===== src/rtl/jam_pkg.sv =====
// Shared JAM definitions: table geometry, cost/sum widths and the responder state encoding.
// The search engine imports the same saturation ceiling so both sides agree on the cost range.
package jam_pkg;

   localparam int JAM_N        = 8;
   localparam int JAM_IDX_W    = $clog2(JAM_N);
   localparam int JAM_ADDR_W   = 2 * JAM_IDX_W;
   localparam int JAM_COST_W   = 7;
   localparam int JAM_SUM_W    = 10;
   localparam int JAM_MAX_COST = 100;

   typedef logic [JAM_COST_W-1:0] cost_t;
   typedef logic [JAM_SUM_W-1:0]  sum_t;
   typedef logic [JAM_ADDR_W-1:0] addr_t;

   typedef enum logic [1:0] {
      ST_LOAD  = 2'd0,
      ST_SCAN  = 2'd1,
      ST_READY = 2'd2
   } state_e;

   // Flat table address, row-major: worker selects the row, job the column.
   function automatic addr_t jam_addr(input logic [JAM_IDX_W-1:0] w,
                                      input logic [JAM_IDX_W-1:0] j);
      return {w, j};
   endfunction

endpackage


===== src/rtl/jam_cost_mem.sv =====
// Cost table storage: one synchronous write port and two combinational read ports,
// one serving initiator queries and one feeding the row-minimum scan.
module jam_cost_mem #(
   parameter int COST_W = 7,
   parameter int ADDR_W = 6
) (
   input  logic              CLK,
   input  logic              wr_en_i,
   input  logic [ADDR_W-1:0] wr_addr_i,
   input  logic [COST_W-1:0] wr_data_i,
   input  logic [ADDR_W-1:0] q_addr_i,
   output logic [COST_W-1:0] q_data_o,
   input  logic [ADDR_W-1:0] s_addr_i,
   output logic [COST_W-1:0] s_data_o
);

   logic [COST_W-1:0] mem_q [2**ADDR_W];

   // Contents are deliberately not reset; validity is tracked by the responder FSM.
   always_ff @(posedge CLK) begin
      if (wr_en_i) begin
         mem_q[wr_addr_i] <= wr_data_i;
      end
   end

   assign q_data_o = mem_q[q_addr_i];
   assign s_data_o = mem_q[s_addr_i];

endmodule


===== src/rtl/jam_cost_responder.sv =====
// JAM cost-query responder: loads the 8x8 cost table from a ready/valid stream, then scans it
// once to produce the sum of row minima, after which (W,J) queries are answered combinationally.
module jam_cost_responder
   import jam_pkg::*;
#(
   parameter int MAX_COST = JAM_MAX_COST,
   parameter int COST_W   = JAM_COST_W,
   parameter int SUM_W    = JAM_SUM_W
) (
   input  logic                 CLK,
   input  logic                 RST,
   input  logic [JAM_IDX_W-1:0] W,
   input  logic [JAM_IDX_W-1:0] J,
   output logic [COST_W-1:0]    Cost,
   input  logic                 ld_valid,
   input  logic [COST_W-1:0]    ld_data,
   output logic                 ld_ready,
   input  logic                 ld_reload,
   output logic                 Ready,
   output logic [SUM_W-1:0]     LowerBound,
   output logic                 Sat
);

   localparam logic [COST_W-1:0] MAX_C = COST_W'(MAX_COST);

   state_e                  state_q,     state_d;
   logic [JAM_ADDR_W-1:0]   ld_addr_q,   ld_addr_d;
   logic [JAM_ADDR_W-1:0]   scan_addr_q, scan_addr_d;
   logic [COST_W-1:0]       row_min_q,   row_min_d;
   logic [SUM_W-1:0]        lb_q,        lb_d;
   logic                    sat_q,       sat_d;

   logic                    wr_en;
   logic [COST_W-1:0]       wr_data;
   logic [COST_W-1:0]       q_data;
   logic [COST_W-1:0]       scan_data;
   logic [COST_W-1:0]       scan_min;
   logic                    over_max;

   jam_cost_mem #(
      .COST_W (COST_W),
      .ADDR_W (JAM_ADDR_W)
   ) u_mem (
      .CLK       (CLK),
      .wr_en_i   (wr_en),
      .wr_addr_i (ld_addr_q),
      .wr_data_i (wr_data),
      .q_addr_i  (jam_addr(W, J)),
      .q_data_o  (q_data),
      .s_addr_i  (scan_addr_q),
      .s_data_o  (scan_data)
   );

   assign over_max = (ld_data > MAX_C);
   assign wr_data  = over_max ? MAX_C : ld_data;
   assign scan_min = (scan_data < row_min_q) ? scan_data : row_min_q;

   always_ff @(posedge CLK) begin
      if (RST) begin
         state_q     <= ST_LOAD;
         ld_addr_q   <= '0;
         scan_addr_q <= '0;
         row_min_q   <= '0;
         lb_q        <= '0;
         sat_q       <= 1'b0;
      end else begin
         state_q     <= state_d;
         ld_addr_q   <= ld_addr_d;
         scan_addr_q <= scan_addr_d;
         row_min_q   <= row_min_d;
         lb_q        <= lb_d;
         sat_q       <= sat_d;
      end
   end

   always_comb begin
      state_d     = state_q;
      ld_addr_d   = ld_addr_q;
      scan_addr_d = scan_addr_q;
      row_min_d   = row_min_q;
      lb_d        = lb_q;
      sat_d       = sat_q;
      wr_en       = 1'b0;

      case (state_q)
         ST_LOAD: begin
            if (ld_valid) begin
               wr_en     = 1'b1;
               ld_addr_d = ld_addr_q + 1'b1;
               if (over_max) begin
                  sat_d = 1'b1;
               end
               if (ld_addr_q == '1) begin
                  state_d     = ST_SCAN;
                  scan_addr_d = '0;
               end
            end
         end

         ST_SCAN: begin
            scan_addr_d = scan_addr_q + 1'b1;
            // Column 0 seeds the row minimum; the last column folds it into the bound.
            if (scan_addr_q[JAM_IDX_W-1:0] == '0) begin
               row_min_d = scan_data;
            end else if (scan_addr_q[JAM_IDX_W-1:0] != '1) begin
               row_min_d = scan_min;
            end else begin
               lb_d = lb_q + {{(SUM_W-COST_W){1'b0}}, scan_min};
            end
            if (scan_addr_q == '1) begin
               state_d = ST_READY;
            end
         end

         ST_READY: begin
            if (ld_reload) begin
               state_d   = ST_LOAD;
               ld_addr_d = '0;
               lb_d      = '0;
               sat_d     = 1'b0;
            end
         end

         default: begin
            state_d = ST_LOAD;
         end
      endcase
   end

   assign ld_ready   = (state_q == ST_LOAD);
   assign Ready      = (state_q == ST_READY);
   assign LowerBound = lb_q;
   assign Sat        = sat_q;
   assign Cost       = (state_q == ST_READY) ? q_data : '0;

endmodule


===== config.mk =====
export PLATFORM = ihp-sg13g2
export DESIGN_NAME = jam_cost_responder
export DESIGN_NICKNAME = d
export VERILOG_FILES = /design/src/rtl/jam_pkg.sv /design/src/rtl/jam_cost_mem.sv /design/src/rtl/jam_cost_responder.sv
export SDC_FILE = /design/constraint.sdc
export NUM_CORES = 1
export LEC_CHECK = 0
export CAP_MARGIN = 10
export CORE_MARGIN = 35
export CORE_UTILIZATION = 65
export CTS_BUF_LIST = sg13g2_buf_4
export CTS_CLUSTER_SIZE = 6
export DETAILED_ROUTE_END_ITERATION = 12
export DONT_BUFFER_PORTS = 1
export PLACE_DENSITY = 0.85
export SYNTH_ARGS = -nofsm -noshare
export SYNTH_HDL_FRONTEND = slang
export SYNTH_SLANG_ARGS = --single-unit

===== constraint.sdc =====
create_clock -name CLK -period 5.3 [get_ports CLK]
set_clock_uncertainty 0.2 [all_clocks]
set_input_delay 0.265 -clock CLK [delete_from_list [all_inputs] [get_ports CLK]]
set_output_delay 0.265 -clock CLK [all_outputs]
set_load 0.05 [all_outputs]

==> impl_results.md, run 1 <==
- Status: finished with violations
- Violated checks: max-fanout violations
- Arr. time, crit path: between 4 and 5 ns
- Crit share post-route: approximately four fifths
- Max-cap violations: 0
- Worst hold stages: 5
- Per-cell routed wire length: approximately 38 um
- Root buffer cell: buf_4
- Vias per cell: 7.15
- DIE AREA: between 100,000 and 150,000 um2
- Dpl cells: around 2.7k
- Post-route minimum period: 4.25 ns
- Reg-to-reg endpoint: LowerBound[8]
- Largest net degree at the start of global routing: 112
- Drt initial violations: between 1.5k and 2k
- Yosys reg bits: 486
- TAP cells: 0
- WP data required: around 5.5 ns
- R2r setup slk: 1.05 ns
- Final slew viol count: 0
- CP endpoint kind: flop
- Hold Crit Endpoint: ld_addr_q[3]
- Gr ovfl total: 0
- Seq/Total Area, Yosys: 47.9%
- Syn Inst Count: 2,301
- Critical setup path kind: flop to flop
- Clock buffer depth: 3
- Worst skew pair latency: 0.49 ns
- CTS buffer count: 103
- Commonest cells post-synth: dfrbpq_1, nand2_1, mux2_1
- Startpoint types: flop
- Setup_tns: 0 ns
- DRC: 0
- Unrepaired setup endpoints after global routing: no
- CTS HTree Levels: 4
- Cell with the most instances after synthesis: dfrbpq_1
- Cell variety after synth: 39
- Yosys top cell by area: dfrbpq_1
- Tot GR Track Use: between 10% and 20%
- DR vias: 20.4k
- Share of cells above drive strength 1: 4.73%
- Maximum fanout along the worst path: 8
- Peak supply drop: around 2500 uV
- Non-filler cells, final: around 2.9k
- Global-route wire length before repair: around 160,000 um
- Slew @ Worst Pin: roughly 0.82 ns
- Filler instances: just over 3k
- Ys flop type: dfrbpq_1
- Worst relative slew slack: 67.3%
- WL final: 109,000 um
- Area contributors post-synth: dfrbpq_1, mux4_1, mux2_1
- Min-delay src: ld_valid
- Post-Syn Area: 49,700 um2
- CTS clk-pin slew, worst paths: roughly 0.050 ns
- Post-Syn Area per Cell: 21.6 um2
- Hold crit path type: input pin to flop
- Via count of the first global-routing pass: 19.9k
- Leakage: 1640 nW
- Drt pass-1 iters: 5
- Path depth of the worst reg2reg path: 18
- Power density over cell area: approximately 130 nW/um2
- Core area: around 75,000 um2
- N_diodes: 0
- Post-DP HPWL: 80,900 um
- Antenna violations before repair: 0
- Setup violators final: 0
- Rows: 72
- PortBufs: 0
- Synth-to-Final Area Change: 8.08%
- Die Height: between 300 and 400 um
- CTS tree: built
- Clk sinks: between 400 and 500
- Post-CTS setup buffers: 0
- Warnings, synthesis: 1
- Starting utilization of the core area: 66.1%
- Fin nets: 2,837
- Post-synth top area share: 47.9%
- Post-DRT Antenna Nets: 0
- Die Wd: approximately 350 um
- I/O pin total: 37
- Routability cong.: about 0.53
- Max Freq: 235 MHz
- Pins over their fanout limit: 1
- Fin. Hold Viols: 0
[how the worst max path moves through the flow]
| stage | slack (ns) | start | cells past startpoint | end |
|---|---|---|---|---|
| floorplan | 2.35 | flop | 23 | LowerBound[9] |
| global placement | 1.37 | flop | 18 | LowerBound[9] |
| detailed placement | 1.21 | flop | 18 | LowerBound[8] |
| CTS | 1.20 | flop | 18 | LowerBound[8] |
| global route | 0.79 | flop | 18 | LowerBound[8] |
| finish | 1.05 | flop | 18 | LowerBound[8] |
[worst max-delay path: stages (launching register included)]
cell	delay (ns)
dfrbpq_1	0.34
buf_2	0.24
buf_1	0.22
buf_1	0.33
mux4_1	0.24
nand2b_1	0.07
o21ai_1	0.12
a21oi_1	0.19
a221oi_1	0.14
a21o_1	0.14
a221oi_1	0.32
a221oi_1	0.25
o21ai_1	0.25
nand3_1	0.23
a21o_1	0.18
o21ai_1	0.12
nand3_1	0.23
a21oi_2	0.13
mux2_1	0.17
[cells by family (layout without fill, tap and decap cells)]
logic type      count (synthesis)  count (layout)  synth area share [%]
xor+xnor                        5               5                 0.146
mux                           529             529                  28.8
other cells                     1             486                0.0146
compound gates                384             384                  7.34
buf+inv                       292             361                  5.99
simple gates                  604             604                  9.83
flops                         486             486                  47.9
[sequential cells by signal (all words and copies together), names as in the netlist, named ones only]
| signal | flops |
|---|---|
| ld_addr_q | 6 |
| Sat | 1 |
| LowerBound | 10 |
| row_min_q | 7 |
| scan_addr_q | 6 |
| u_mem.mem_q | 448 |
| state_q | 2 |
[area by class of cell]
type,count,area (um2),share of cell area [%]
multi-input combinational,1522,22900,42.6
tie,486,3530,6.57
timing repair buffer,199,1540,2.87
clock buffer,113,1640,3.05
inverter,22,134,0.250
clock inverter,27,152,0.284
sequential,486,23800,44.3
[cell usage in the layout, fill, tap and decap left out, drive strengths merged, types with 6 or more instances in the layout]
master,count
a21oi,62
and2,31
nand4,15
a22oi,21
nand2b,22
or2,11
a21o,11
tiehi,486
nor2b,22
dlygate4sd3,10
mux4,235
and4,6
nand3,24
inv,49
nand2,319
dfrbpq,486
nor2,109
o21ai,278
buf,302
nor3,24
mux2,294
a221oi,12
[stage by stage]
stage | instance area, um2 | setup WS [ns] | hold WS, ns | total power, mW | utilization, %
after global routing | 53700 | 0.792 | 0.0158 | 7.33 | 71.5
after floorplan | 53200 | 2.35 | 0.0717 | 5.46 | -
final | 53700 | 1.05 | 0.0573 | 7.17 | 71.5
after global placement | 51600 | 1.37 | 0.0812 | 5.49 | 68.6
after CTS | 53500 | 1.20 | 0.00862 | 7.13 | 71.2
after detailed placement | 51600 | 1.21 | 0.0889 | 5.50 | 68.6
[power breakdown]
group,internal (mW),switching [mW]
registers,5.04,0.0409
clock network,0.796,0.905
logic,0.201,0.184
[repair_timing]
item | in CTS | in global routing
gates resized for setup | 0 | 0
hold buffers | 10 | 0
hold endpoints to repair | 215 | 0
[per-layer routing]
| layer | global-route usage [%] | wire (um) |
|---|---|---|
| Metal2 | 26.7 | 51000 |
| Metal3 | 18.0 | 48000 |
| Metal4 | 1.28 | 9630 |
| Metal5 | 0.236 | 829 |
Note: power is estimated with default switching activity, not from simulation.
==> run 2, diff against run 1 <==
--- a/config.mk
+++ b/config.mk
@@ -7,12 +7,12 @@
 export LEC_CHECK = 0
 export CAP_MARGIN = 10
 export CORE_MARGIN = 35
-export CORE_UTILIZATION = 65
+export CORE_UTILIZATION = 58
 export CTS_BUF_LIST = sg13g2_buf_4
 export CTS_CLUSTER_SIZE = 6
 export DETAILED_ROUTE_END_ITERATION = 12
 export DONT_BUFFER_PORTS = 1
-export PLACE_DENSITY = 0.85
+export PLACE_DENSITY = 0.8
 export SYNTH_ARGS = -nofsm -noshare
 export SYNTH_HDL_FRONTEND = slang
 export SYNTH_SLANG_ARGS = --single-unit
==> constraint.sdc (replaced) <==
create_clock -name CLK -period 3.4 [get_ports CLK]
set_clock_uncertainty 0.2 [all_clocks]
set_input_delay 0.17 -clock CLK [delete_from_list [all_inputs] [get_ports CLK]]
set_output_delay 0.17 -clock CLK [all_outputs]
set_load 0.05 [all_outputs]
==> run 2 against run 1 <==
The run ends with max-fanout violations, negative setup slack unresolved. Fmax is 24% higher. Register-to-register slack lost 1.1 ns. Cell area grew 3.8%. Utilization fell by 5.1 points. Die area up 9.6%. Via count increased by 1.4%. Largest power group unchanged.
==> impl_results.md, run 2 (synthesis gave the netlist of run 1 again) <==
- Post-DP HPWL: 81,400 um (+0.61%)
- Min-delay src: ld_data[3]
- WP data required: 3.58 ns (-1.88 ns)
- Post-route minimum period: 3.42 ns (-0.836 ns)
- Internal power: 9.43 mW (+56%)
- Clk sinks: 486 (unchanged)
- Synth-to-Final Area Change: 12.2%
- Violated checks: max-fanout violations, negative setup slack
- Critical setup path kind: flop to flop
- Hold Crit Endpoint: u_mem.mem_q[26][0]
- WL final: 113,000 um (+3.0%)
- Arr. time, crit path: 3.59 ns (-0.82 ns)
- I/O pin total: 37 (unchanged)
- CTS buffer count: 104 (+0.97%)
- Power density over cell area: 201 nW/um2 (+51%)
- Drt pass-1 iters: 5 (unchanged)
- Core area: 84,000 um2 (+12%)
- Final slew viol count: 0 (unchanged)
- CTS clk-pin slew, worst paths: 0.05 ns (about the same)
- Vias per cell: 6.96 (-2.7%)
- TAP cells: 0 (unchanged)
- Gr ovfl total: 0 (unchanged)
- Crit share post-route: 101% (+20 points)
- Worst skew pair latency: 0.52 ns (+0.03 ns)
- Switching pwr: 1.80 mW (+59%)
- DP Area: 52,100 um2 (+1.1%)
- Leading cell type in the layout, fill and taps excluded: tiehi
- Clock buffer depth: 3 (unchanged)
- Setup violators final: 1 (+1)
- Startpoint types: flop
- Unrepaired setup endpoints after global routing: yes
- Fin nets: 2,958 (+4.3%)
- Hold crit path type: input pin to flop
- Routability cong.: 0.528 (-0.15%)
- Root buffer cell: buf_4
- Peak supply drop: 4130 uV (+62%)
- DRC: 0 (unchanged)
- Most frequent cells in the layout: tiehi, dfrbpq_1, nand2_1, mux2_1, o21ai_1
- Tot GR Track Use: 10.6% (-0.70 points)
- Global-route wire length before repair: 162,000 um (+2.1%)
- Filler instances: 3,730 (+21%)
- Antenna violations before repair: 0 (unchanged)
- CTS tree: built
- Rows: 76 (+5.6%)
- Largest net degree at the start of global routing: 112 (unchanged)
- Worst relative slew slack: 72.4% (+5.1 points)
- Largest register FFs: 448 (unchanged)
- Most flop-heavy register: u_mem.mem_q
- Leakage: 2100 nW (+28%)
- Hold slack final: 0.0525 ns (-0.00482 ns)
- Die Height: 363 um (+4.7%)
- Final WS setup: -0.0175 ns (-1.06 ns)
- Post-DRT Antenna Nets: 0 (unchanged)
- N_diodes: 0 (unchanged)
- Maximum fanout along the worst path: 7 (-1)
- Worst hold stages: 4 (-1)
- Share of cells above drive strength 1: 7.93% (+3.2 points)
- Die Wd: 363 um (+4.7%)
- Setup_tns: -0.0175 ns (-0.0175 ns)
- Fin. Hold Viols: 0 (unchanged)
- Slew @ Worst Pin: 0.691 ns (-0.128 ns)
- Per-cell routed wire length: 37.9 um (-1.2%)
- Pins over their fanout limit: 1 (unchanged)
- Max-cap violations: 0 (unchanged)
- Fin area: 55,800 um2 (+3.8%)
- CTS HTree Levels: 4 (unchanged)
- Net Sw Frac: 16.0% (+0.24 points)
- R2r setup slk: -0.02 ns (-1.06 ns)
- Starting utilization of the core area: 59.2% (-7.0 points)
- Drt initial violations: 1,648 (-5.0%)
- Status: finished with violations
- Clock power frac: 23.8% (about the same)
- Flop pwr share: 70.5% (-0.4 points)
- Max Freq: 293 MHz (+24%)
- CP endpoint kind: flop
- Via count of the first global-routing pass: 20.3k (+2.0%)
- Comb power frac: 5.7% (+0.3 points)
- Path depth of the worst reg2reg path: 21 (+3)
- DIE AREA: 132,000 um2 (+9.6%)
- PortBufs: 0 (unchanged)
- DR vias: 20.7k (+1.4%)
- Reg-to-reg endpoint: LowerBound[8]
run 2: cell types whose count changed in the layout (fill, tap and decap cells not counted), moves of 4 or more:
cell | previous run | this run
dfrbpq_2 | 0 | 4
buf_8 | 0 | 25
nand2_2 | 0 | 4
buf_2 | 3 | 34
dlygate4sd3_1 | 10 | 54
buf_4 | 113 | 133
dfrbpq_1 | 486 | 482
nand2_1 | 319 | 315
run 2: timing repair:
action / in CTS / in global routing
pin swaps: 4 / 40
hold buffers: 52 / 2
setup buffers: 6 / 33
gates cloned: 0 / 0
gates resized for setup: 7 / 72
hold endpoints to repair: 259 / 2
setup endpoints to repair: 5 / 11
run 2: worst max-delay path: stages (launching register included):
cell	delay (ns)
dfrbpq_2	0.22
buf_8	0.10
buf_16	0.08
mux4_1	0.20
or2_1	0.08
nand4_1	0.34
nand3_1	0.16
a221oi_1	0.11
a21o_1	0.13
a221oi_1	0.15
buf_2	0.14
a221oi_1	0.08
buf_2	0.11
o21ai_1	0.15
buf_2	0.13
nand4_1	0.14
and4_1	0.15
o21ai_1	0.12
nand3_1	0.12
buf_4	0.12
a21oi_2	0.06
mux2_1	0.20
run 2: final cells by class:
class / count / area [um2] / share of cell area [%]
Tie cell: 486 / 3530 / 6.33
Sequential cell: 486 / 23800 / 42.7
Inverter: 22 / 134 / 0.241
Clock inverter: 27 / 154 / 0.277
Multi-Input combinational cell: 1522 / 23000 / 41.2
Clock buffer: 113 / 1640 / 2.94
Timing Repair Buffer: 319 / 3530 / 6.34
run 2: per-layer routing:
metal   routed length, um  part of all wire [%]  global-route usage [%]  vias up
Metal1                  -                     -                       -     9784
Metal2              53400                    47                    24.8     9889
Metal3              51500                    46                    17.8      981
Metal4               7500                   6.6                   0.594       43
Metal5                410                  0.36                       0        -
run 2: per-stage QoR:
step | instances | total power [mW] | util (%) | worst slack [ns]
global placement | 2717 | 8.57 | 62.1 | -0.0435
floorplan | 2786 | 8.52 | - | 0.449
detailed placement | 2717 | 8.59 | 62.1 | -0.0734
finish | 2975 | 11.2 | 66.4 | -0.0175
CTS | 2915 | 11.2 | 65.3 | 0.000363
global route | 2975 | 11.5 | 66.4 | -0.129
run 2: worst max-delay path by stage:
stage          start             to  slack [ns]  cells past startpoint
6_report        flop  LowerBound[8]       -0.02                     21
5_1_grt         flop  LowerBound[8]       -0.13                     22
4_1_cts         flop  LowerBound[7]      0.0004                     18
3_5_place_dp    flop  LowerBound[9]       -0.07                     18
3_3_place_gp    flop  LowerBound[9]       -0.04                     18
2_1_floorplan   flop  LowerBound[9]        0.45                     23
run 2: power by group through the flow:
stage / Combinational [mW] / Sequential (mW) / Clock [mW]
after floorplan: 0.524 / 7.99 / 0
after global placement: 0.553 / 8.02 / 0
after detailed placement: 0.565 / 8.02 / 0
after CTS: 0.607 / 7.92 / 2.63
after global routing: 0.692 / 7.92 / 2.86
final: 0.639 / 7.92 / 2.67
==> run 3, diff against run 2 <==
--- a/config.mk
+++ b/config.mk
@@ -6,13 +6,12 @@
 export NUM_CORES = 1
 export LEC_CHECK = 0
 export CAP_MARGIN = 10
-export CORE_MARGIN = 35
-export CORE_UTILIZATION = 58
+export CORE_MARGIN = 18
+export CORE_UTILIZATION = 30
 export CTS_BUF_LIST = sg13g2_buf_4
 export CTS_CLUSTER_SIZE = 6
 export DETAILED_ROUTE_END_ITERATION = 12
 export DONT_BUFFER_PORTS = 1
-export PLACE_DENSITY = 0.8
 export SYNTH_ARGS = -nofsm -noshare
 export SYNTH_HDL_FRONTEND = slang
 export SYNTH_SLANG_ARGS = --single-unit
==> run 3 against run 2 <==
The run still ends with max-fanout violations, negative setup slack unresolved. Worst setup slack better by 0.0077 ns. Global-route usage decreased by 3.3 points. Non-clock buffer count increased by 7. Critical endpoint is now LowerBound[7].
==> impl_results.md, run 3 (synthesis gave the netlist of run 1 again) <==
- Non-filler cells, final: 2,990 (+0.50%)
- TAP cells: 0 (unchanged)
- CP top delay family: compound AO/OA/AOI/OAI gates
- CTS HTree Levels: 4 (unchanged)
- Filler instances: 10.3k (+180%)
- Root buffer cell: buf_4
- Startpoint types: flop
- Crit share post-route: 100% (-0.23 points)
- Rows: 107 (+41%)
- Global-route wire length before repair: 163,000 um (+0.51%)
- Largest net degree at the start of global routing: 112 (unchanged)
- Leading cell type in the layout, fill and taps excluded: tiehi
- Most flop-heavy register: u_mem.mem_q
- Violated checks: max-fanout violations, negative setup slack
- Dpl cells: 2,739 (+0.81%)
- Leakage: 7070 nW (+240%)
- Switching pwr: 1.81 mW (+0.87%)
- Reg-to-reg endpoint: LowerBound[7]
- Final WS setup: -0.00978 ns (+0.00772 ns)
- Tot GR Track Use: 7.36% (-3.3 points)
- Clock power frac: 24.1% (+0.3 points)
- Fin. Hold Viols: 0 (unchanged)
- Worst skew pair latency: 0.54 ns (+0.02 ns)
- Vias per cell: 6.64 (-4.5%)
- Setup violators final: 1 (unchanged)
- Unrepaired setup endpoints after global routing: yes
- Hold Crit Endpoint: u_mem.mem_q[62][2]
- Antenna violations before repair: 1 (+1)
- Power density over cell area: 202 nW/um2 (about the same)
- Gr ovfl total: 0 (unchanged)
- Via count of the first global-routing pass: 20.0k (-1.4%)
- Status: finished with violations
- Net Sw Frac: 16.1% (+0.099 points)
- Slew @ Worst Pin: 0.752 ns (+0.0610 ns)
- WL final: 115,000 um (+1.9%)
- Starting utilization of the core area: 30.2% (-29 points)
- DIE AREA: 196,000 um2 (+49%)
- CTS tree: built
- WP data required: 3.59 ns (about the same)
- Maximum fanout along the worst path: 8 (+1)
- Post-DP HPWL: 83,100 um (+2.0%)
- PortBufs: 0 (unchanged)
- Most frequent cells in the layout: tiehi, dfrbpq_1, nand2_1, mux2_1, o21ai_1
- Largest register FFs: 448 (unchanged)
- CTS clk-pin slew, worst paths: 0.05 ns (about the same)
- Die Height: 443 um (+22%)
- Most used cell, CP: a221oi_1
- Max incr delay on CP: 0.28 ns (-0.06 ns)
- Max-cap violations: 0 (unchanged)
- Drt pass-1 iters: 5 (unchanged)
- Die Wd: 443 um (+22%)
- CTS buffer count: 106 (+1.9%)
- Post-DRT Antenna Nets: 0 (unchanged)
- Post-route minimum period: 3.41 ns (-0.00772 ns)
- Core Util, Final: 34.0% (-32 points)
- Per-cell routed wire length: 38.4 um (+1.4%)
- CP endpoint kind: flop
- Cells along the critical path: buf_2 > mux2_1 > nor3_1 > or4_1 > nand4_1 > a22oi_1 > and4_1 > a221oi_1 > buf_2 > a221oi_1 > o21ai_1 > a221oi_1 > a21o_1 > o21ai_1 > nand3_1 > buf_4 > and4_1 > nor3_2
- Synth-to-Final Area Change: 12.4%
- Pins over their fanout limit: 2 (+1)
- Buf/Inv on CP: 3 (-3)
- R2r setup slk: -0.01 ns (about the same)
- DR vias: 19.9k (-4.0%)
- Peak supply drop: 3920 uV (-5.0%)
- Worst hold stages: 4 (unchanged)
- Final slew viol count: 0 (unchanged)
- Hold crit path type: input pin to flop
- Internal power: 9.44 mW (about the same)
- I/O pin total: 37 (unchanged)
- Share of cells above drive strength 1: 7.46% (-0.47 points)
- Comb power frac: 5.6% (about the same)
- Core area: 164,000 um2 (+96%)
- Worst relative slew slack: 70.0% (-2.4 points)
- Flop pwr share: 70.3% (-0.2 points)
- Clk sinks: 486 (unchanged)
- DRC: 0 (unchanged)
- Critical setup path kind: flop to flop
- N_diodes: 0 (unchanged)
- Clock buffer depth: 3 (unchanged)
- Path depth of the worst reg2reg path: 18 (-14%)
- Drt initial violations: 1,394 (-15%)
- Min-delay src: ld_data[3]
- Routability cong.: 0.495 (-6.1%)
- Max Freq: 293 MHz (+0.23%)
- Slowest cell on the critical path: a221oi_1
- Arr. time, crit path: 3.60 ns (about the same)
- Setup_tns: -0.00978 ns (+0.00772 ns)
- Fin nets: 2,967 (+0.30%)
run 3: worst reg2reg max path: cells and delay by family, from the launching register on:
family	cells	stage delay, ns
AO/OA/AOI/OAI	7	1.21
AND/OR/NAND/NOR	7	0.99
buffers and inverters	3	0.45
flip-flops	1	0.22
multiplexers	1	0.22
run 3: what timing repair did:
item                                    CTS  global route
resized for setup                         1            64
endpoints found under the setup margin    4            10
pin swaps                                 5            32
hold buffers                             57             1
hold endpoints to repair                264            15
setup buffers                             4            18
run 3: area by class of cell:
cell class | count | area, um2 | share of cell area [%]
Clock buffer | 113 | 1640 | 2.94
Clock inverter | 35 | 207 | 0.370
Inverter | 22 | 142 | 0.253
Multi-Input combinational cell | 1522 | 22900 | 41.1
Sequential cell | 486 | 23800 | 42.6
Tie cell | 486 | 3530 | 6.31
Timing Repair Buffer | 326 | 3580 | 6.42
run 3: routing by layer:
layer,vias to the layer above,wire length (um),share of wire [%],GRT usage (%)
Metal4,25,4180,3.6,0.219
Metal3,568,55300,48,13.0
Metal1,9827,-,-,-
Metal5,-,426,0.37,0.0466
Metal2,9445,55000,48,16.5
run 3: worst max-delay path by stage:
stage	from	slack (ns)	cells past startpoint	to
3_5_place_dp	flop	-0.14	19	LowerBound[8]
2_1_floorplan	flop	0.45	23	LowerBound[9]
6_report	flop	-0.01	18	LowerBound[7]
4_1_cts	flop	0.005	22	LowerBound[8]
3_3_place_gp	flop	-0.12	19	LowerBound[9]
5_1_grt	flop	-0.14	19	LowerBound[8]
run 3: power by group through the flow:
stage	sequential [mW]	combinational (mW)	clock, mW
2_1_floorplan	7.99	0.524	0
3_3_place_gp	8.02	0.576	0
3_5_place_dp	8.02	0.579	0
4_1_cts	7.92	0.617	2.71
5_1_grt	7.92	0.697	2.95
6_report	7.92	0.628	2.71
run 3: through the flow:
step | cell area, um2 | setup WS [ns] | total power, mW | hold slack [ns]
finish | 55900 | -0.00978 | 11.3 | 0.0597
global route | 55900 | -0.138 | 11.6 | 0.000859
CTS | 55100 | 0.00480 | 11.2 | -0.551
detailed placement | 52300 | -0.136 | 8.60 | 0.0438
global placement | 52300 | -0.121 | 8.59 | 0.0449
floorplan | 53200 | 0.449 | 8.52 | 0.0717
